The PDK used here is IHP SG13G2 with a modified .lib file: the timing, capacitance and power values were changed, while the .lef, .gds and wire RC files are unchanged. All results below are for the modified .lib, and differ from what the original PDK gives.

`src/rtl/pack_fifo.sv`:
```
// pack_fifo: narrow-to-wide sample packer feeding a show-ahead word FIFO.
// RATIO consecutive IN_W-bit samples are packed into one OUT_W word, with a
// flush path that pushes a partially filled word together with a lane-keep
// mask. Occupancy is reported on level; the FIFO head is visible on out_data.
module pack_fifo #(
    parameter int IN_W       = 8,
    parameter int RATIO      = 8,
    parameter int DEPTH      = 16,
    parameter int BYTE_ORDER = 0,
    localparam int OUT_W     = IN_W * RATIO,
    localparam int LW        = $clog2(RATIO),
    localparam int AW        = $clog2(DEPTH),
    localparam int LVW       = $clog2(DEPTH + 1)
) (
    input  logic             clk,
    input  logic             rst_n,
    input  logic             in_valid,
    output logic             in_ready,
    input  logic [IN_W-1:0]  in_data,
    input  logic             flush,
    output logic             out_valid,
    input  logic             out_ready,
    output logic [OUT_W-1:0] out_data,
    output logic [RATIO-1:0] out_keep,
    output logic [LVW-1:0]   level
);

    localparam logic [LW-1:0]  LAST_LANE = LW'(RATIO - 1);
    localparam logic [LVW-1:0] FULL_LVL  = LVW'(DEPTH);

    // Keep mask for a word holding n samples; lane placement follows BYTE_ORDER.
    function automatic logic [RATIO-1:0] keep_mask(input logic [LW-1:0] n);
        logic [RATIO-1:0] m;
        m = {RATIO{1'b0}};
        for (int i = 0; i < RATIO; i++) begin
            if (i < int'(n)) begin
                if (BYTE_ORDER == 1) begin
                    m[RATIO-1-i] = 1'b1;
                end else begin
                    m[i] = 1'b1;
                end
            end else begin
                m = m;
            end
        end
        return m;
    endfunction

    // Packer state
    logic [LW-1:0]    lane_cnt_r;
    logic [LW-1:0]    lane_cnt_s;
    logic [OUT_W-1:0] pack_r;
    logic [OUT_W-1:0] pack_s;
    logic             flush_pend_r;
    logic             flush_pend_s;

    // FIFO state
    logic [AW-1:0]    wr_ptr_r;
    logic [AW-1:0]    rd_ptr_r;
    logic [LVW-1:0]   level_r;
    logic [LVW-1:0]   level_s;
    logic             out_valid_r;
    logic             out_valid_s;
    logic             in_ready_r;
    logic             in_ready_s;
    logic [OUT_W-1:0] mem_data [DEPTH];
    logic [RATIO-1:0] mem_keep [DEPTH];

    // Datapath / control nets
    logic             full_s;
    logic             accept_s;
    logic             complete_s;
    logic             flush_push_s;
    logic             push_s;
    logic             pop_s;
    logic [LW-1:0]    lane_idx_s;
    logic [LW-1:0]    lane_after_s;
    logic [OUT_W-1:0] merged_s;
    logic [OUT_W-1:0] push_data_s;
    logic [RATIO-1:0] push_keep_s;

    // Handshake qualifiers; in_ready_r already encodes the full/flush blocking.
    always_comb begin
        full_s       = (level_r == FULL_LVL);
        accept_s     = in_valid && in_ready_r;
        complete_s   = accept_s && (lane_cnt_r == LAST_LANE);
        flush_push_s = flush_pend_r && !full_s;
        push_s       = complete_s || flush_push_s;
        pop_s        = out_valid_r && out_ready;
        if (BYTE_ORDER == 1) begin
            lane_idx_s = LAST_LANE - lane_cnt_r;
        end else begin
            lane_idx_s = lane_cnt_r;
        end
    end

    // Packer word with the incoming sample dropped into its lane.
    always_comb begin
        merged_s = pack_r;
        for (int i = 0; i < RATIO; i++) begin
            if (LW'(i) == lane_idx_s) begin
                merged_s[i*IN_W +: IN_W] = in_data;
            end else begin
                merged_s[i*IN_W +: IN_W] = pack_r[i*IN_W +: IN_W];
            end
        end
    end

    // Next packer state, push payload and flush-pending bookkeeping.
    always_comb begin
        lane_cnt_s   = lane_cnt_r;
        pack_s       = pack_r;
        flush_pend_s = flush_pend_r;
        push_data_s  = pack_r;
        push_keep_s  = keep_mask(lane_cnt_r);
        lane_after_s = lane_cnt_r;

        if (complete_s) begin
            lane_after_s = {LW{1'b0}};
            lane_cnt_s   = {LW{1'b0}};
            pack_s       = {OUT_W{1'b0}};
            push_data_s  = merged_s;
            push_keep_s  = {RATIO{1'b1}};
        end else if (accept_s) begin
            lane_after_s = lane_cnt_r + LW'(1);
            lane_cnt_s   = lane_cnt_r + LW'(1);
            pack_s       = merged_s;
        end else if (flush_push_s) begin
            lane_cnt_s   = {LW{1'b0}};
            pack_s       = {OUT_W{1'b0}};
            flush_pend_s = 1'b0;
        end else begin
            lane_cnt_s   = lane_cnt_r;
        end

        // A flush only arms if a partial word remains after this cycle's sample.
        if (!flush_pend_r && flush && (lane_after_s != {LW{1'b0}})) begin
            flush_pend_s = 1'b1;
        end else begin
            flush_pend_s = flush_pend_s;
        end
    end

    // Next occupancy and the registered handshake outputs derived from it.
    always_comb begin
        case ({push_s, pop_s})
            2'b10:   level_s = level_r + LVW'(1);
            2'b01:   level_s = level_r - LVW'(1);
            default: level_s = level_r;
        endcase
        out_valid_s = (level_s != {LVW{1'b0}});
        in_ready_s  = !flush_pend_s && !((level_s == FULL_LVL) && (lane_cnt_s == LAST_LANE));
    end

    // Packer registers.
    always_ff @(posedge clk or negedge rst_n) begin
        if (!rst_n) begin
            lane_cnt_r   <= {LW{1'b0}};
            pack_r       <= {OUT_W{1'b0}};
            flush_pend_r <= 1'b0;
        end else begin
            lane_cnt_r   <= lane_cnt_s;
            pack_r       <= pack_s;
            flush_pend_r <= flush_pend_s;
        end
    end

    // FIFO pointers, occupancy and registered status outputs.
    always_ff @(posedge clk or negedge rst_n) begin
        if (!rst_n) begin
            wr_ptr_r    <= {AW{1'b0}};
            rd_ptr_r    <= {AW{1'b0}};
            level_r     <= {LVW{1'b0}};
            out_valid_r <= 1'b0;
            in_ready_r  <= 1'b1;
        end else begin
            if (push_s) begin
                wr_ptr_r <= wr_ptr_r + AW'(1);
            end else begin
                wr_ptr_r <= wr_ptr_r;
            end
            if (pop_s) begin
                rd_ptr_r <= rd_ptr_r + AW'(1);
            end else begin
                rd_ptr_r <= rd_ptr_r;
            end
            level_r     <= level_s;
            out_valid_r <= out_valid_s;
            in_ready_r  <= in_ready_s;
        end
    end

    // FIFO storage; contents are meaningful only between push and pop.
    always_ff @(posedge clk) begin
        if (push_s) begin
            mem_data[wr_ptr_r] <= push_data_s;
            mem_keep[wr_ptr_r] <= push_keep_s;
        end
    end

    assign out_data  = mem_data[rd_ptr_r];
    assign out_keep  = mem_keep[rd_ptr_r];
    assign out_valid = out_valid_r;
    assign in_ready  = in_ready_r;
    assign level     = level_r;

endmodule
```
`config.mk`:
```
export PLATFORM = ihp-sg13g2
export DESIGN_NAME = pack_fifo
export DESIGN_NICKNAME = d
export VERILOG_FILES = /design/src/rtl/pack_fifo.sv
export SDC_FILE = /design/constraint.sdc
export NUM_CORES = 1
export LEC_CHECK = 0
export BUFFER_PORTS_ARGS = -buffer_cell sg13g2_buf_2
export CORE_UTILIZATION = 60
export DETAILED_ROUTE_END_ITERATION = 16
export LIB_FILES = /design/modified/sg13g2_stdcell_typ_1p20V_25C.lib
export PLACE_DENSITY = 0.82
export SYNTH_ARGS = -nofsm -noshare
export SYNTH_HDL_FRONTEND = slang
export SYNTH_SLANG_ARGS = --single-unit
```
`constraint.sdc`:
```
create_clock -name clk -period 5.2 [get_ports clk]
set_input_delay 1.04 -clock clk [delete_from_list [all_inputs] [get_ports clk]]
set_output_delay 1.04 -clock clk [all_outputs]
set_load 0.005 [all_outputs]
```
`ihp-sg13g2_excerpts/config.mk`:
```
# From ihp-sg13g2/config.mk (excerpt)
# A value set with ?= is a default, which the design's own settings replace.
export DONT_USE_CELLS += \
sg13g2_lgcp_1 \
sg13g2_sighold \
sg13g2_slgcp_1 \
sg13g2_dfrbp_2
export CORE_MARGIN ?= 17.5
export PLACE_DENSITY ?= 0.65
export MIN_ROUTING_LAYER    ?= Metal2
export MAX_ROUTING_LAYER    ?= Metal5
```
`ihp-sg13g2_excerpts/tech.lef`:
```
# From ihp-sg13g2/lef/sg13g2_tech.lef (excerpt)
LAYER Metal1
  TYPE ROUTING ;
  DIRECTION HORIZONTAL ;
  PITCH 0.42 ;
  WIDTH 0.16 ;
END Metal1
LAYER Metal2
  TYPE ROUTING ;
  DIRECTION VERTICAL ;
  PITCH 0.48 ;
  WIDTH 0.20 ;
END Metal2
LAYER Metal3
  TYPE ROUTING ;
  DIRECTION HORIZONTAL ;
  PITCH 0.42 ;
  WIDTH 0.20 ;
END Metal3
LAYER Metal4
  TYPE ROUTING ;
  DIRECTION VERTICAL ;
  PITCH 0.48 ;
  WIDTH 0.20 ;
END Metal4
LAYER Metal5
  TYPE ROUTING ;
  DIRECTION HORIZONTAL ;
  PITCH 0.42 ;
  WIDTH 0.20 ;
END Metal5
# From ihp-sg13g2/lef/sg13g2_stdcell.lef (excerpt)
SITE CoreSite
  CLASS CORE ;
  SIZE 0.48 BY 3.78 ;
END CoreSite
```
`ihp-sg13g2_excerpts/setRC.tcl`:
```
# From ihp-sg13g2/setRC.tcl (excerpt)
# kohm/um and pF/um, for estimates until the routed wires are extracted.
set_layer_rc -layer Metal2 -resistance 2.53519E-03 -capacitance 1.69121E-04
set_layer_rc -layer Metal3 -resistance 1.54329E-03 -capacitance 1.82832E-04
set_layer_rc -layer Metal4 -resistance 6.31424E-04 -capacitance 1.66454E-04
set_layer_rc -layer Metal5 -resistance 6.84051E-04 -capacitance 8.57431E-05
set_wire_rc -signal -resistance 2.07259E-03 -capacitance 1.73072E-04
set_wire_rc -clock -resistance 2.48603E-03 -capacitance 1.44812E-04
```
`ihp-sg13g2_excerpts/modified/cells.lib`:
```
/* Modified .lib (not the original IHP SG13G2 values) */
/* An excerpt, not the whole library; the values are the modified ones that the flow read. Cells:
   for some kinds of gate, the type with the most instances after synthesis of run 1. It also covers
   part of the worst setup path after layout of run 1. Delay tables are given for some arcs of that
   path, cut to the rows and columns near its slews and loads. Where several tables fit an arc's
   edges, the slowest sets its delay; tables that set no delay on this path are left out. The other
   tables are samples, cut to their first index points. Other cells, attributes and tables are
   omitted. */
/* /design/modified/sg13g2_stdcell_typ_1p20V_25C.lib (modified) */
library (sg13g2_stdcell_typ_1p20V_25C) {
  delay_model : table_lookup;
  capacitive_load_unit (1,pf);
  leakage_power_unit : "1pW";
  time_unit : "1ns";
  voltage_unit : "1V";
  input_threshold_pct_fall : 50;
  input_threshold_pct_rise : 50;
  nom_voltage : 1.2;
  output_threshold_pct_fall : 50;
  output_threshold_pct_rise : 50;
  slew_lower_threshold_pct_fall : 20;
  slew_lower_threshold_pct_rise : 20;
  slew_upper_threshold_pct_fall : 80;
  slew_upper_threshold_pct_rise : 80;
  power_lut_template (POWER_7x7ds1) {
    variable_1 : input_transition_time;
    variable_2 : total_output_net_capacitance;
  }
  lu_table_template (TIMING_DELAY_7x7ds1) {
    variable_1 : input_net_transition;
    variable_2 : total_output_net_capacitance;
  }
  power_lut_template (passive_POWER_7x1ds1) {
    variable_1 : input_transition_time;
  }
  cell (sg13g2_a21oi_1) {
    area : 9.072;
    cell_leakage_power : 74.41;
    pin (Y) {
      direction : "output";
      function : "!((A1*A2)+B1)";
      max_capacitance : 0.3;
      timing () {
        related_pin : "A1";
        timing_sense : negative_unate;
        timing_type : combinational;
        cell_rise (TIMING_DELAY_7x7ds1) {
          index_1 ("0.0186, 0.0966");
          index_2 ("0.001, 0.0234, 0.039");
          values ( \
            "0.0328371, 0.125092, 0.188115", \
            "0.0508535, 0.147813, 0.211133" \
          );
        }
      }
    }
    pin (A1) {
      direction : "input";
      capacitance : 0.00394824;
      rise_capacitance : 0.00391156;
      fall_capacitance : 0.00398492;
    }
    pin (A2) {
      direction : "input";
      capacitance : 0.00399483;
      rise_capacitance : 0.00405552;
      fall_capacitance : 0.00393414;
    }
    pin (B1) {
      direction : "input";
      capacitance : 0.00377056;
      rise_capacitance : 0.00386293;
      fall_capacitance : 0.0036782;
    }
  }
  cell (sg13g2_and2_1) {
    area : 9.072;
    cell_leakage_power : 68.805;
    pin (X) {
      direction : "output";
      function : "(A*B)";
      max_capacitance : 0.3;
      timing () {
        related_pin : "A";
        timing_sense : positive_unate;
        timing_type : combinational;
        cell_rise (TIMING_DELAY_7x7ds1) {
          index_1 ("0.0186, 0.0966");
          index_2 ("0.001, 0.0234, 0.039");
          values ( \
            "0.0477342, 0.097259, 0.128725", \
            "0.0709108, 0.121136, 0.152548" \
          );
        }
      }
    }
    pin (A) {
      direction : "input";
      capacitance : 0.00274596;
      rise_capacitance : 0.00274792;
      fall_capacitance : 0.002744;
    }
    pin (B) {
      direction : "input";
      capacitance : 0.00273901;
      rise_capacitance : 0.00279666;
      fall_capacitance : 0.00268136;
    }
  }
  cell (sg13g2_buf_1) {
    area : 7.2576;
    cell_leakage_power : 66.1902;
    pin (X) {
      direction : "output";
      function : "A";
      max_capacitance : 0.3;
    }
    pin (A) {
      direction : "input";
      capacitance : 0.00271607;
      rise_capacitance : 0.00275128;
      fall_capacitance : 0.00268086;
    }
  }
  cell (sg13g2_buf_2) {
    area : 9.072;
    pin (X) {
      direction : "output";
      function : "A";
      max_capacitance : 0.6;
      timing () {
        related_pin : "A";
        timing_sense : positive_unate;
        timing_type : combinational;
        cell_rise (TIMING_DELAY_7x7ds1) {
          index_1 ("0.0966, 0.174, 0.3294");
          index_2 ("0.0468, 0.078, 0.1296");
          values ( \
            "0.174606, 0.220946, 0.297161", \
            "0.201855, 0.248266, 0.324575", \
            "0.2435, 0.289155, 0.365021" \
          );
        }
        cell_fall (TIMING_DELAY_7x7ds1) {
          index_1 ("0.0966, 0.174");
          index_2 ("0.001, 0.0468");
          values ( \
            "0.103168, 0.169758", \
            "0.128453, 0.197061" \
          );
        }
      }
    }
    pin (A) {
      direction : "input";
      capacitance : 0.00314311;
      rise_capacitance : 0.0031956;
      fall_capacitance : 0.00309062;
    }
  }
  cell (sg13g2_dfrbpq_1) {
    area : 48.9888;
    cell_leakage_power : 265.468;
    pin (Q) {
      direction : "output";
      function : "IQ";
      max_capacitance : 0.3;
      timing () {
        related_pin : "CLK";
        timing_sense : non_unate;
        timing_type : rising_edge;
        cell_rise (TIMING_DELAY_7x7ds1) {
          index_1 ("0.0186, 0.0966, 0.174");
          index_2 ("0.039, 0.0648, 0.108");
          values ( \
            "0.241034, 0.306435, 0.415218", \
            "0.275852, 0.340928, 0.449783", \
            "0.299091, 0.364157, 0.472978" \
          );
        }
      }
    }
    pin (CLK) {
      direction : "input";
      capacitance : 0.00276968;
      rise_capacitance : 0.00296935;
      fall_capacitance : 0.00253673;
      internal_power () {
        rise_power (passive_POWER_7x1ds1) {
          index_1 ("0.0186, 0.0966, 0.174");
          values ( \
            "0.0128143, 0.0123662, 0.0123968" \
          );
        }
      }
    }
    pin (D) {
      direction : "input";
      capacitance : 0.00141962;
      rise_capacitance : 0.00140953;
      fall_capacitance : 0.00142972;
    }
    pin (RESET_B) {
      direction : "input";
      capacitance : 0.00508666;
      rise_capacitance : 0.00509659;
      fall_capacitance : 0.00507838;
    }
    ff (IQ,IQN) {
      clear : "RESET_B'";
      clocked_on : "CLK";
      next_state : "D";
    }
  }
  cell (sg13g2_inv_1) {
    area : 5.4432;
    cell_leakage_power : 40.9521;
    pin (Y) {
      direction : "output";
      function : "!(A)";
      max_capacitance : 0.3;
      timing () {
        related_pin : "A";
        timing_sense : negative_unate;
        timing_type : combinational;
        cell_rise (TIMING_DELAY_7x7ds1) {
          index_1 ("0.0186, 0.0966");
          index_2 ("0.001, 0.0234, 0.039");
          values ( \
            "0.0213873, 0.0882928, 0.133262", \
            "0.0414267, 0.132474, 0.179236" \
          );
        }
      }
    }
    pin (A) {
      direction : "input";
      capacitance : 0.00398576;
      rise_capacitance : 0.00405769;
      fall_capacitance : 0.00391384;
    }
  }
  cell (sg13g2_mux2_1) {
    area : 18.144;
    cell_leakage_power : 179.827;
    pin (X) {
      direction : "output";
      function : "(!S*A0)+(S*A1)";
      max_capacitance : 0.3;
      internal_power () {
        related_pin : "S";
        rise_power (POWER_7x7ds1) {
          index_1 ("0.0186, 0.0966");
          index_2 ("0.001, 0.0234");
          values ( \
            "0.0108014, 0.0112543", \
            "0.0106927, 0.0111226" \
          );
        }
      }
    }
    pin (A0) {
      direction : "input";
      capacitance : 0.00367033;
      rise_capacitance : 0.00372637;
      fall_capacitance : 0.00361427;
    }
    pin (A1) {
      direction : "input";
      capacitance : 0.00380769;
      rise_capacitance : 0.00386351;
      fall_capacitance : 0.00375186;
    }
    pin (S) {
      direction : "input";
      capacitance : 0.00666641;
      rise_capacitance : 0.0067275;
      fall_capacitance : 0.00660532;
    }
  }
  cell (sg13g2_mux4_1) {
    area : 38.1024;
    pin (X) {
      direction : "output";
      function : "(A0*(!S0*!S1))+(A1*(S0*!S1))+(A2*(!S0*S1))+(A3*(S0*S1))";
      max_capacitance : 0.3;
      timing () {
        related_pin : "A2";
        timing_sense : positive_unate;
        timing_type : combinational;
        cell_fall (TIMING_DELAY_7x7ds1) {
          index_1 ("0.0186, 0.0966");
          index_2 ("0.001, 0.0234");
          values ( \
            "0.195367, 0.288573", \
            "0.232103, 0.325322" \
          );
        }
      }
      timing () {
        related_pin : "S0";
        timing_sense : negative_unate;
        timing_type : combinational;
        when : "(A2 * !A3 * S1)";
        cell_fall (TIMING_DELAY_7x7ds1) {
          index_1 ("0.3294, 0.6408");
          index_2 ("0.001, 0.0234");
          values ( \
            "0.341375, 0.433978", \
            "0.405224, 0.498135" \
          );
        }
      }
    }
    pin (A0) {
      direction : "input";
      capacitance : 0.00367277;
      rise_capacitance : 0.00373016;
      fall_capacitance : 0.00361537;
    }
    pin (A1) {
      direction : "input";
      capacitance : 0.00364286;
      rise_capacitance : 0.00369673;
      fall_capacitance : 0.003589;
    }
    pin (A2) {
      direction : "input";
      capacitance : 0.00367099;
      rise_capacitance : 0.0037261;
      fall_capacitance : 0.00361588;
    }
    pin (A3) {
      direction : "input";
      capacitance : 0.00375251;
      rise_capacitance : 0.00380607;
      fall_capacitance : 0.00369893;
    }
    pin (S0) {
      direction : "input";
      capacitance : 0.0108884;
      rise_capacitance : 0.0129765;
      fall_capacitance : 0.00880031;
    }
    pin (S1) {
      direction : "input";
      capacitance : 0.00662383;
      rise_capacitance : 0.00669676;
      fall_capacitance : 0.0065509;
    }
  }
  cell (sg13g2_nand2_1) {
    area : 7.2576;
    cell_leakage_power : 30.0609;
    pin (Y) {
      direction : "output";
      function : "!(A*B)";
      max_capacitance : 0.3;
      timing () {
        related_pin : "A";
        timing_sense : negative_unate;
        timing_type : combinational;
        cell_rise (TIMING_DELAY_7x7ds1) {
          index_1 ("0.0186, 0.0966");
          index_2 ("0.001, 0.0234");
          values ( \
            "0.0165841, 0.063408", \
            "0.0319051, 0.0945445" \
          );
        }
      }
      internal_power () {
        related_pin : "B";
        rise_power (POWER_7x7ds1) {
          index_1 ("0.0186, 0.0966, 0.174");
          index_2 ("0.001, 0.0234, 0.039");
          values ( \
            "0.00166879, 0.00179501, 0.0017739", \
            "0.00153828, 0.00167855, 0.001683", \
            "0.00163781, 0.0016258, 0.00165754" \
          );
        }
      }
    }
    pin (A) {
      direction : "input";
      capacitance : 0.00288593;
      rise_capacitance : 0.00292764;
      fall_capacitance : 0.00284422;
    }
    pin (B) {
      direction : "input";
      capacitance : 0.00297812;
      rise_capacitance : 0.00309603;
      fall_capacitance : 0.0028602;
    }
  }
  cell (sg13g2_nor2_1) {
    area : 7.2576;
    cell_leakage_power : 35.6571;
    pin (Y) {
      direction : "output";
      function : "!(A+B)";
      max_capacitance : 0.3;
      timing () {
        related_pin : "A";
        timing_sense : negative_unate;
        timing_type : combinational;
        cell_rise (TIMING_DELAY_7x7ds1) {
          index_1 ("0.0186, 0.0966");
          index_2 ("0.001, 0.0234");
          values ( \
            "0.050757, 0.20923", \
            "0.0793888, 0.246888" \
          );
        }
      }
    }
    pin (A) {
      direction : "input";
      capacitance : 0.00316231;
      rise_capacitance : 0.00313267;
      fall_capacitance : 0.00319195;
    }
    pin (B) {
      direction : "input";
      capacitance : 0.00303582;
      rise_capacitance : 0.00311248;
      fall_capacitance : 0.00295915;
    }
  }
  cell (sg13g2_o21ai_1) {
    area : 9.072;
    cell_leakage_power : 92.4472;
    pin (Y) {
      direction : "output";
      function : "!((A1+A2)*B1)";
      max_capacitance : 0.3;
      timing () {
        related_pin : "A1";
        timing_sense : negative_unate;
        timing_type : combinational;
        cell_rise (TIMING_DELAY_7x7ds1) {
          index_1 ("0.0186, 0.0966, 0.174");
          index_2 ("0.001, 0.0234");
          values ( \
            "0.0521364, 0.174429", \
            "0.0743717, 0.199705", \
            "0.0888295, 0.221337" \
          );
        }
      }
    }
    pin (A1) {
      direction : "input";
      capacitance : 0.00465274;
      rise_capacitance : 0.00478057;
      fall_capacitance : 0.00452491;
    }
    pin (A2) {
      direction : "input";
      capacitance : 0.00461003;
      rise_capacitance : 0.00486801;
      fall_capacitance : 0.00435205;
    }
    pin (B1) {
      direction : "input";
      capacitance : 0.00442929;
      rise_capacitance : 0.00455348;
      fall_capacitance : 0.0043051;
    }
  }
  cell (sg13g2_or3_1) {
    area : 12.7008;
    cell_leakage_power : 78.0307;
    pin (X) {
      direction : "output";
      function : "(A+B+C)";
      max_capacitance : 0.3;
      timing () {
        related_pin : "A";
        timing_sense : positive_unate;
        timing_type : combinational;
        cell_rise (TIMING_DELAY_7x7ds1) {
          index_1 ("0.0186, 0.0966, 0.174");
          index_2 ("0.001, 0.0234");
          values ( \
            "0.0522907, 0.10708", \
            "0.085408, 0.140516", \
            "0.107924, 0.163916" \
          );
        }
      }
    }
    pin (A) {
      direction : "input";
      capacitance : 0.00256829;
      rise_capacitance : 0.00257876;
      fall_capacitance : 0.00255782;
    }
    pin (B) {
      direction : "input";
      capacitance : 0.00250235;
      rise_capacitance : 0.00253874;
      fall_capacitance : 0.00246597;
    }
    pin (C) {
      direction : "input";
      capacitance : 0.00237905;
      rise_capacitance : 0.0024744;
      fall_capacitance : 0.00228371;
    }
  }
  cell (sg13g2_tiehi) {
    area : 7.2576;
    cell_leakage_power : 33.6783;
    pin (L_HI) {
      direction : "output";
      function : "1";
    }
  }
  cell (sg13g2_xnor2_1) {
    area : 14.5152;
    cell_leakage_power : 103.227;
    pin (Y) {
      direction : "output";
      function : "!(A^B)";
      max_capacitance : 0.3;
      timing () {
        related_pin : "A";
        timing_sense : non_unate;
        timing_type : combinational;
        cell_rise (TIMING_DELAY_7x7ds1) {
          index_1 ("0.0186, 0.0966, 0.174");
          index_2 ("0.001, 0.0234, 0.039");
          values ( \
            "0.0598357, 0.205057, 0.303982", \
            "0.0901316, 0.240441, 0.339767", \
            "0.108952, 0.271004, 0.371187" \
          );
        }
      }
    }
    pin (A) {
      direction : "input";
      capacitance : 0.00562179;
      rise_capacitance : 0.00565498;
      fall_capacitance : 0.0055886;
    }
    pin (B) {
      direction : "input";
      capacitance : 0.00508831;
      rise_capacitance : 0.00510961;
      fall_capacitance : 0.00506701;
    }
  }
}
```
# results with the modified .lib
; Use of the excerpt's cells after synthesis of run 1
[synth_cells_by_type]
columns = cell_type, n, area_um2
row1 = dfrbpq_1, 1235, 60501.2
row2 = mux2_1, 932, 16910.2
row3 = mux4_1, 360, 13716.9
row4 = nand2_1, 280, 2032.1
row5 = buf_1, 249, 1807.1
row6 = o21ai_1, 202, 1832.5
row7 = buf_2, 102, 925.3
row8 = a21oi_1, 92, 834.6
row9 = nor2_1, 49, 355.6
row10 = and2_1, 29, 263.1
row11 = xnor2_1, 13, 188.7
row12 = inv_1, 7, 38.1
row13 = or3_1, 2, 25.4
row14 = tiehi, 1, 7.3
row15 = other types (17), 173, 2346.0
row16 = total, 3726, 101784.2

; Slew, load and delay along the final worst setup path of run 1
; With extracted wires. A load is pins plus wire; the timer also models wire resistance, so a delay can differ from the table's value at that load.
[layout_launch]
kind = register to output
launch_clock_arrival_ns = 0.4633
[layout_path_arcs]
columns = cell_type, arc, edge_in_out, wire_delay_in_ns, input_transition_ns, fanout, output_load_pF, arc_delay_ns, out_arrival_ns
row1 = dfrbpq_1, CLK -> Q, rise -> rise, 0.0000, 0.0258, 8, 0.0809, 0.3479, 0.8112
row2 = buf_2, A -> X, rise -> rise, 0.0016, 0.3007, 8, 0.1023, 0.3158, 1.1286
row3 = buf_1, A -> X, rise -> rise, 0.0036, 0.2274, 8, 0.1104, 0.4486, 1.5809
row4 = buf_1, A -> X, rise -> rise, 0.0014, 0.4775, 5, 0.0810, 0.4066, 1.9889
row5 = mux4_1, S0 -> X, rise -> fall, 0.0016, 0.3535, 1, 0.0062, 0.3679, 2.3584
row6 = mux4_1, A2 -> X, fall -> fall, 0.0000, 0.0609, 1, 0.0183, 0.2872, 2.6456
row7 = buf_2, A -> X, fall -> fall, 0.0005, 0.1106, 1, 0.0083, 0.1184, 2.7645
[layout_path_end]
t_arrival_ns = 2.7646
required_ns = 4.1600
setup_slack_ns = 1.3954

# results with the modified .lib
==> results_dict.tcl, run 1 <==
set metrics [dict create \
    metal3_length_mm 80.45 \
    r2r_end "mem_data[12][54]" \
    overflow 0 \
    drcViolationCount 0 \
    cts_resized 0 \
    place.detailed.hpwl_mm 133.2 \
    vdd_drop_max_uv 4819 \
    drv_fanout 1 \
    dieWidth_um 446.9 \
    fin_nets 5271 \
    startpoint_type "flip-flop" \
    antenna_found_initial 0 \
    postRouteAntennaNets 0 \
    cts_hold_buf 0 \
    leakagePower_nw 2302 \
    reg2reg_slack_ns 2.36 \
    layout_commonest_cell "dfrbpq_1" \
    post-route-period-util 0.7317 \
    numCtsBuffers 204 \
    diodes 0 \
    fp-row-count 108 \
    mostFrequentLayoutCells "dfrbpq_1 (1235), tiehi (1152), mux2_1 (932)" \
    cts.sinks 1235 \
    cts_buffer_depth 4 \
    rsz0062_at_grt "no" \
    core_area_um2 167900 \
    clockRootBuffer "buf_16" \
    fin_hold_ws_ns 0.2419 \
    die_h_um 446.9 \
    finalHoldViolations 0 \
    synthesis.area_um2 101800 \
    drive_above_1_share 0.06328 \
    violations "fanout limit" \
    hold_start "pack_r[62]" \
    powerDensity_nw_per_um2 318.6 \
    place_congestion 0.4604 \
    min_to "pack_r[62]" \
    first_pass_iters 5 \
    ys_seq_elements 1235 \
    wl_metal2_mm 100.9 \
    crit_arrival_ns 2.76 \
    area_growth_pct 17.98 \
    criticalPathCategory "reg -> out" \
    grt_pass1_wl_mm 279.6 \
    grt_max_degree 17 \
    num_tap_cells 0 \
    finalInstanceArea_um2 120100 \
    post-cts-setup-buffer-count 0 \
    insertion_delay_ns 0.47 \
    wl_per_cell_um 35.40 \
    fin_util 0.7151 \
    dieArea_um2 199700 \
    ios 92 \
    status "finished with violations" \
    total_power_mw 38.26 \
    finClkSkew_ns 0.01508 \
    grt_pass1_vias 35330 \
    critical_path_required_ns 4.16 \
    htreeDepth 5 \
    endpoint_kind "primary output" \
    synthCells 3726 \
    drv_slew 0 \
    dr.first_iter.drc_count 1733 \
    portBuffers 91 \
    fillers 6392 \
    start_util 0.6061 \
    postRouteWirelength_mm 186.3 \
    min_path_type "reg -> reg" \
    tightest_slew_ns 0.9745 \
    setup_viol 0 \
    track_usage 0.1185 \
    critPathMaxFanout 8 \
    synth_seq_area_share 0.5944 \
    vias_per_cell 6.272 \
    rr_startpoint "lane_cnt_r[1]" \
    dr_wl_metal4_mm 4.698 \
    maxClockFrequency_mhz 262.8 \
    vias 33000 \
    yosysUniqueCellTypes 31 \
    r2r_cells 8 \
    postPlaceCellArea_um2 110600 \
    synth_ff_type "dfrbpq_1" \
    clk_pin_slew_ns 0.03 \
    postSynthAreaPerCell_um2 27.32 \
    hold_depth 1 \
    maxCapViolCount 0 \
    top_layer_used "Metal5" \
    finalCriticalPeriod_ns 3.805 \
    max_slew_margin 0.6113 \
    ys.warnings.count 1 \
    cts_tree "built" \
    final.setup.tns_ns 0 \
]
-- worst max-delay path by stage --
stage / slack (ns) / endpoint / startpoint
after detailed placement: 1.70 / mem_data[13][62] / in_valid
after floorplan: 2.74 / out_data[0] / rd_ptr_r[0]
after CTS: 1.18 / out_data[1] / rd_ptr_r[0]
after global routing: 1.16 / out_data[1] / rd_ptr_r[0]
after global placement: 1.76 / mem_data[13][62] / in_valid
final: 1.40 / out_data[29] / rd_ptr_r[0]
-- where the power goes --
part           total, mW  switching [mW]  internal, mW
clock network       10.1            3.08          7.01
logic               9.14            3.48          5.65
registers           19.0           0.931          18.1
-- per-layer routing --
layer | vias up | track usage
Metal1 | 16810 | -
Metal2 | 15580 | 0.2960
Metal3 | 606 | 0.1865
Metal4 | 8 | 0.001264
Metal5 | - | 0.0004385
-- cells in the mapped netlist, types with 2 or more instances --
| cell type | count | area share |
|---|---|---|
| nand3_1 | 14 | 0.0012 |
| nor2b_1 | 7 | 0.00062 |
| xnor2_1 | 13 | 0.0019 |
| nor3_1 | 21 | 0.0019 |
| buf_8 | 20 | 0.0046 |
| and2_1 | 29 | 0.0026 |
| nand2_1 | 280 | 0.020 |
| mux4_1 | 360 | 0.13 |
| nand2b_1 | 11 | 0.00098 |
| nor2_1 | 49 | 0.0035 |
| and3_1 | 8 | 0.0010 |
| dfrbpq_1 | 1235 | 0.59 |
| or3_1 | 2 | 0.00025 |
| a21oi_1 | 92 | 0.0082 |
| a21o_1 | 3 | 0.00037 |
| buf_2 | 102 | 0.0091 |
| o21ai_1 | 202 | 0.018 |
| nand4_1 | 8 | 0.00086 |
| buf_1 | 249 | 0.018 |
| mux2_1 | 932 | 0.17 |
| buf_4 | 71 | 0.010 |
| nor2_2 | 2 | 0.00021 |
| inv_1 | 7 | 0.00037 |
| nand3b_1 | 2 | 0.00025 |
-- state kept, by name (all words and copies together) (netlist names) --
signal,flops
rd_ptr_r,4
wr_ptr_r,4
mem_data,1024
level,5
flush_pend_r,1
in_ready,1
out_valid,1
mem_keep,128
pack_r,64
lane_cnt_r,3
-- cell type report --
| type | count | area, um2 | share of cell area |
|---|---|---|---|
| Inverter | 7 | 38.10 | 0.0003173 |
| Multi-Input combinational cell | 2041 | 37000 | 0.3081 |
| Clock inverter | 1 | 10.89 | 0.00009065 |
| Sequential cell | 1235 | 60500 | 0.5038 |
| Clock buffer | 209 | 9480 | 0.07894 |
| Tie cell | 1152 | 8361 | 0.06962 |
| Timing Repair Buffer | 617 | 4694 | 0.03909 |
-- worst max-delay path: stages (launching register included) --
cell      delay [ns]
dfrbpq_1        0.35
buf_2           0.32
buf_1           0.45
buf_1           0.41
mux4_1          0.37
mux4_1          0.29
buf_2           0.12
-- cell families (layout without fill, tap and decap cells) --
kind of cell           after synthesis  after routing  synth area share
XOR/XNOR                            14             14          0.001997
multiplexers                      1292           1292            0.3009
other                                1           1152        0.00007130
AO/OA/AOI/OAI                      298            298           0.02669
AND/OR/NAND/NOR                    437            437           0.03396
flip-flops                        1235           1235            0.5944
buffers and inverters              449            834           0.04198
-- metrics by stage --
| step | setup WS, ns | instances |
|---|---|---|
| 2_1_floorplan | 2.740 | 4877 |
| 3_3_place_gp | 1.761 | 5052 |
| 3_5_place_dp | 1.704 | 5052 |
| 4_1_cts | 1.184 | 5262 |
| 5_1_grt | 1.161 | 5262 |
| 6_report | 1.395 | 5262 |
Power figures use the tool's default switching activity.
==> inputs of run 2 (changes only) <==
- CORE_UTILIZATION: 60 -> 55
- PLACE_DENSITY: 0.82 -> 0.79
- clock period: 5.2 -> 3.35 ns (I/O delays scaled with it)
# results with the modified .lib
==> run 2 against run 1 <==
  * Combinational power grew 56%
  * Via count shrank 0.54%
  * Highest routed layer unchanged
  * First-iteration DRC count shrank 10%
  * Critical endpoint is now out_keep[1]
  * The run still ends with fanout limit unresolved
  * Sequential cell count is the same
  * Core utilization shrank 5.7 points
  * Critical path depth is the same
  * Largest power group unchanged
==> results_dict.tcl, run 2 (synthesized netlist as in run 1, its figures left out) <==
set metrics [dict create \
    maxClockFrequency_mhz 319.7 \
    insertion_delay_ns 0.47 \
    violations "fanout limit" \
    setup_viol 0 \
    area_growth_pct 18.63 \
    leakagePower_nw 2845 \
    grt_max_degree 17 \
    drcViolationCount 0 \
    top_regs "mem_data (1024), mem_keep (128), pack_r (64)" \
    vias 32820 \
    cts_buffer_depth 4 \
    crit_arrival_ns 2.46 \
    finClkSkew_ns 0.008182 \
    diodes 0 \
    core_area_um2 183500 \
    largest_reg_flops 1024 \
    startpoint "rd_ptr_r[0]" \
    cts_resized 0 \
    post-cts-setup-buffer-count 0 \
    post-route-period-util 0.9338 \
    dr.first_iter.drc_count 1552 \
    postRouteAntennaNets 0 \
    finalInstanceArea_um2 120700 \
    clk_pin_slew_ns 0.03 \
    die_h_um 465.2 \
    vias_per_cell 6.192 \
    grt_pass1_wl_mm 278.2 \
    rsz0062_at_grt "no" \
    r2r_cells 8 \
    status "finished with violations" \
    ios 92 \
    layout_commonest_cell "dfrbpq_1" \
    postPlaceCellArea_um2 111300 \
    cts.sinks 1235 \
    dieWidth_um 465.2 \
    num_tap_cells 0 \
    hold_depth 1 \
    critical_path_required_ns 2.68 \
    fin_nets 5310 \
    min_path_type "reg -> reg" \
    startpoint_type "flip-flop" \
    dieArea_um2 216400 \
    track_usage 0.1098 \
    rr_startpoint "level[3]" \
    vdd_drop_max_uv 19980 \
    critPathMaxFanout 8 \
    tightest_slew_ns 0.9098 \
    postRouteWirelength_mm 186.0 \
    grt_pass1_vias 35500 \
    antenna_found_initial 0 \
    final.setup.tns_ns 0 \
    wl_per_cell_um 35.09 \
    place_congestion 0.4586 \
    numCtsBuffers 204 \
    clockRootBuffer "buf_16" \
    overflow 0 \
    drv_fanout 1 \
    fp-row-count 113 \
    regMostFlops "mem_data" \
    hold_start "pack_r[58]" \
    first_pass_iters 4 \
    portBuffers 91 \
    powerDensity_nw_per_um2 493.2 \
    maxCapViolCount 0 \
    cts_hold_buf 0 \
    start_util 0.5547 \
    criticalPathCategory "reg -> out" \
    cts_tree "built" \
    drv_slew 0 \
    finalCriticalPeriod_ns 3.128 \
    endpoint_kind "primary output" \
    finalHoldViolations 0 \
    max_slew_margin 0.6372 \
    drive_above_1_share 0.08036 \
    mostFrequentLayoutCells "dfrbpq_1 (1235), tiehi (1152), mux2_1 (932)" \
    place.detailed.hpwl_mm 134.9 \
    htreeDepth 5 \
]
## run 2: changes by cell type in the layout (fill, tap and decap cells not counted), sizes merged
cell,delta
buf,+39
## run 2: where the power goes
part | switching (mW) | total [mW] | internal [mW]
clock | 4.78 | 15.7 | 10.9
sequential | 1.48 | 29.6 | 28.1
combinational | 5.41 | 14.3 | 8.89
## run 2: per-stage QoR
step	hold WS (ns)	setup slack [ns]	total power, mW	instances	util
after detailed placement	0.2303	0.5768	44.03	5091	0.6063
final	0.2373	0.2219	59.55	5301	0.6580
after CTS	0.2383	0.1282	59.63	5301	0.6580
after floorplan	0.2220	1.260	41.09	4877	-
after global placement	0.2304	0.6016	43.83	5091	0.6063
after global routing	0.2438	0.03604	61.05	5301	0.6580
## run 2: final cells by class
type / instances / area [um2]
Fill cell: 7653 / 62750
Clock buffer: 209 / 9480
Sequential cell: 1235 / 60500
Timing Repair Buffer: 656 / 5352
Inverter: 7 / 38.10
Tie cell: 1152 / 8361
Clock inverter: 1 / 10.89
Multi-Input combinational cell: 2041 / 37000
## run 2: worst paths after layout
path / end / slack [ns]
worst min-delay path: pack_r[58] / 0.24
min in group asynchronous: pack_r[47] / 0.44
worst min register to register: pack_r[58] / 0.24
max in group asynchronous: pack_r[1] / 2.09
worst max register to register: mem_data[5][22] / 1.12
worst max-delay path: out_keep[1] / 0.22
## run 2: layer usage
layer,track usage,routed length [um],vias to the layer above
Metal1,-,-,16900
Metal4,0.002591,3985,9
Metal3,0.1788,82840,457
Metal5,0,116,-
Metal2,0.2652,99090,15460
## run 2: worst max-delay path, cell delays in order (launching register included)
cell and delay (ns):
dfrbpq_1 0.37, buf_8 0.20, buf_2 0.24, buf_2 0.34
mux4_1 0.39, mux4_1 0.32, buf_2 0.12
==> inputs of run 3 (changes only) <==
- CORE_UTILIZATION: 55 -> 50
- PLACE_DENSITY: 0.79 -> 0.73
# results with the modified .lib
==> run 3 against run 2 <==
  * The flow still finishes with violations (fanout limit)
  * Non-clock buffer count up 1
  * Clock-buffer cell count unchanged
  * Maximum frequency up 1.4%
  * Sequential share of layout area about the same
  * Cell area about the same
  * Critical endpoint is now out_data[56]
  * Largest power group unchanged
  * Highest routed layer unchanged
==> results_dict.tcl, run 3 (synthesized netlist as in run 1, its figures left out) <==
set metrics [dict create \
    status "finished with violations" \
    violations "fanout limit" \
    max_slew_margin 0.6315 \
    fin_hold_ws_ns 0.2385 \
    ios 92 \
    wl_per_cell_um 34.84 \
    clk_pin_slew_ns 0.03 \
    criticalPathCategory "reg -> out" \
    track_usage 0.09991 \
    combPwrFrac 0.239 \
    area_growth_pct 18.58 \
    setup_viol 0 \
    layout_commonest_cell "dfrbpq_1" \
    vias_per_cell 6.139 \
    numCtsBuffers 204 \
    cts_buffer_depth 4 \
    postRouteWirelength_mm 184.7 \
    finClkSkew_ns 0.01180 \
    rsz0062_at_grt "no" \
    place_congestion 0.4540 \
    top_layer_used "Metal5" \
    maxClockFrequency_mhz 324.0 \
    drive_above_1_share 0.07733 \
    start_util 0.5063 \
    powerDensity_nw_per_um2 492.8 \
    post-cts-setup-buffer-count 0 \
    tightest_slew_ns 0.9240 \
    dieArea_um2 236400 \
    startpoint_type "flip-flop" \
    p_clk_frac 0.264 \
    switching_power_mw 11.62 \
    grt_pass1_vias 35230 \
    drcViolationCount 0 \
    num_tap_cells 0 \
    vdd_drop_max_uv 8880 \
    maxCapViolCount 0 \
    sw_frac_of_total 0.1954 \
    final.setup.tns_ns 0 \
    antenna_found_initial 0 \
    crit_arrival_ns 2.42 \
    cts_resized 0 \
    core_area_um2 201000 \
    dr.first_iter.drc_count 1492 \
    internal_power_mw 47.85 \
    insertion_delay_ns 0.48 \
    wl_metal2_mm 99.25 \
    largest_reg_flops 1024 \
    dr_wl_metal4_mm 2.712 \
    grt_pass1_wl_mm 276.5 \
    dieWidth_um 486.2 \
    regMostFlops "mem_data" \
    critPathMaxFanout 8 \
    top_regs "mem_data (1024), mem_keep (128), pack_r (64)" \
    diodes 0 \
    endpoint_kind "primary output" \
    first_pass_iters 5 \
    cts.sinks 1235 \
    fp-row-count 118 \
    drv_fanout 1 \
    cts_tree "built" \
    min_path_type "reg -> reg" \
    seq_power_share 0.497 \
    place.detailed.hpwl_mm 135.2 \
    critical_path_required_ns 2.68 \
    post-route-period-util 0.9212 \
    finalCriticalPeriod_ns 3.086 \
    vias 32550 \
    die_h_um 486.2 \
    postRouteAntennaNets 0 \
    metal3_length_mm 82.71 \
    leakagePower_nw 3450 \
    portBuffers 91 \
    htreeDepth 5 \
    overflow 0 \
    cts_hold_buf 0 \
    finalHoldViolations 0 \
    fin_nets 5311 \
    drv_slew 0 \
    grt_max_degree 17 \
    clockRootBuffer "buf_16" \
    mostFrequentLayoutCells "dfrbpq_1 (1235), tiehi (1152), mux2_1 (932)" \
]
run 3: changes by cell type in the layout (fill, tap and decap cells not counted), sizes merged:
cell  change
buf       +1
run 3: stage by stage:
| stage | total power, mW | util | instances | cell area [um2] | setup WS (ns) |
|---|---|---|---|---|---|
| after global placement | 43.83 | 0.5531 | 5092 | 111200 | 0.3124 |
| final | 59.47 | 0.6004 | 5302 | 120700 | 0.2640 |
| after CTS | 59.63 | 0.6004 | 5302 | 120700 | 0.1355 |
| after global routing | 61.05 | 0.6004 | 5302 | 120700 | 0.03422 |
| after detailed placement | 44.03 | 0.5531 | 5092 | 111200 | 0.3074 |
| after floorplan | 41.09 | - | 4877 | 110100 | 1.260 |
run 3: power groups by stage:
stage,sequential [mW],clock [mW],combinational [mW]
after global placement,29.7,0,14.2
final,29.5,15.7,14.2
after global routing,29.8,16.3,15.0
after detailed placement,29.8,0,14.3
after floorplan,29.0,0,12.0
after CTS,29.6,15.7,14.3
run 3: area by class of cell:
class | count | area (um2)
Clock buffer | 209 | 9480
Clock inverter | 1 | 10.89
Fill cell | 9296 | 80340
Inverter | 7 | 38.10
Multi-Input combinational cell | 2041 | 37000
Sequential cell | 1235 | 60500
Tie cell | 1152 | 8361
Timing Repair Buffer | 657 | 5302
run 3: worst paths after layout:
kind                                     to          start  slack, ns  depth (start not counted)
setup / recovery               out_data[56]    rd_ptr_r[0]       0.26                          5
hold / removal                   pack_r[59]     pack_r[59]       0.24                          1
setup reg to reg           mem_data[12][35]  lane_cnt_r[1]       0.79                          8
hold reg to reg                  pack_r[59]     pack_r[59]       0.24                          1
max in group asynchronous         pack_r[4]          rst_n       2.08                          4
min in group asynchronous          level[2]          rst_n       0.48                          1
run 3: metal layers:
layer / up-vias / track usage
Metal1: 16880 / -
Metal4: 6 / 0.0008568
Metal5: - / 0
Metal3: 378 / 0.1629
Metal2: 15280 / 0.2427
run 3: critical path, stage by stage, from the launching register on:
cell	delay, ns
dfrbpq_1	0.31
buf_2	0.31
buf_1	0.52
mux4_1	0.45
mux4_1	0.26
buf_2	0.09
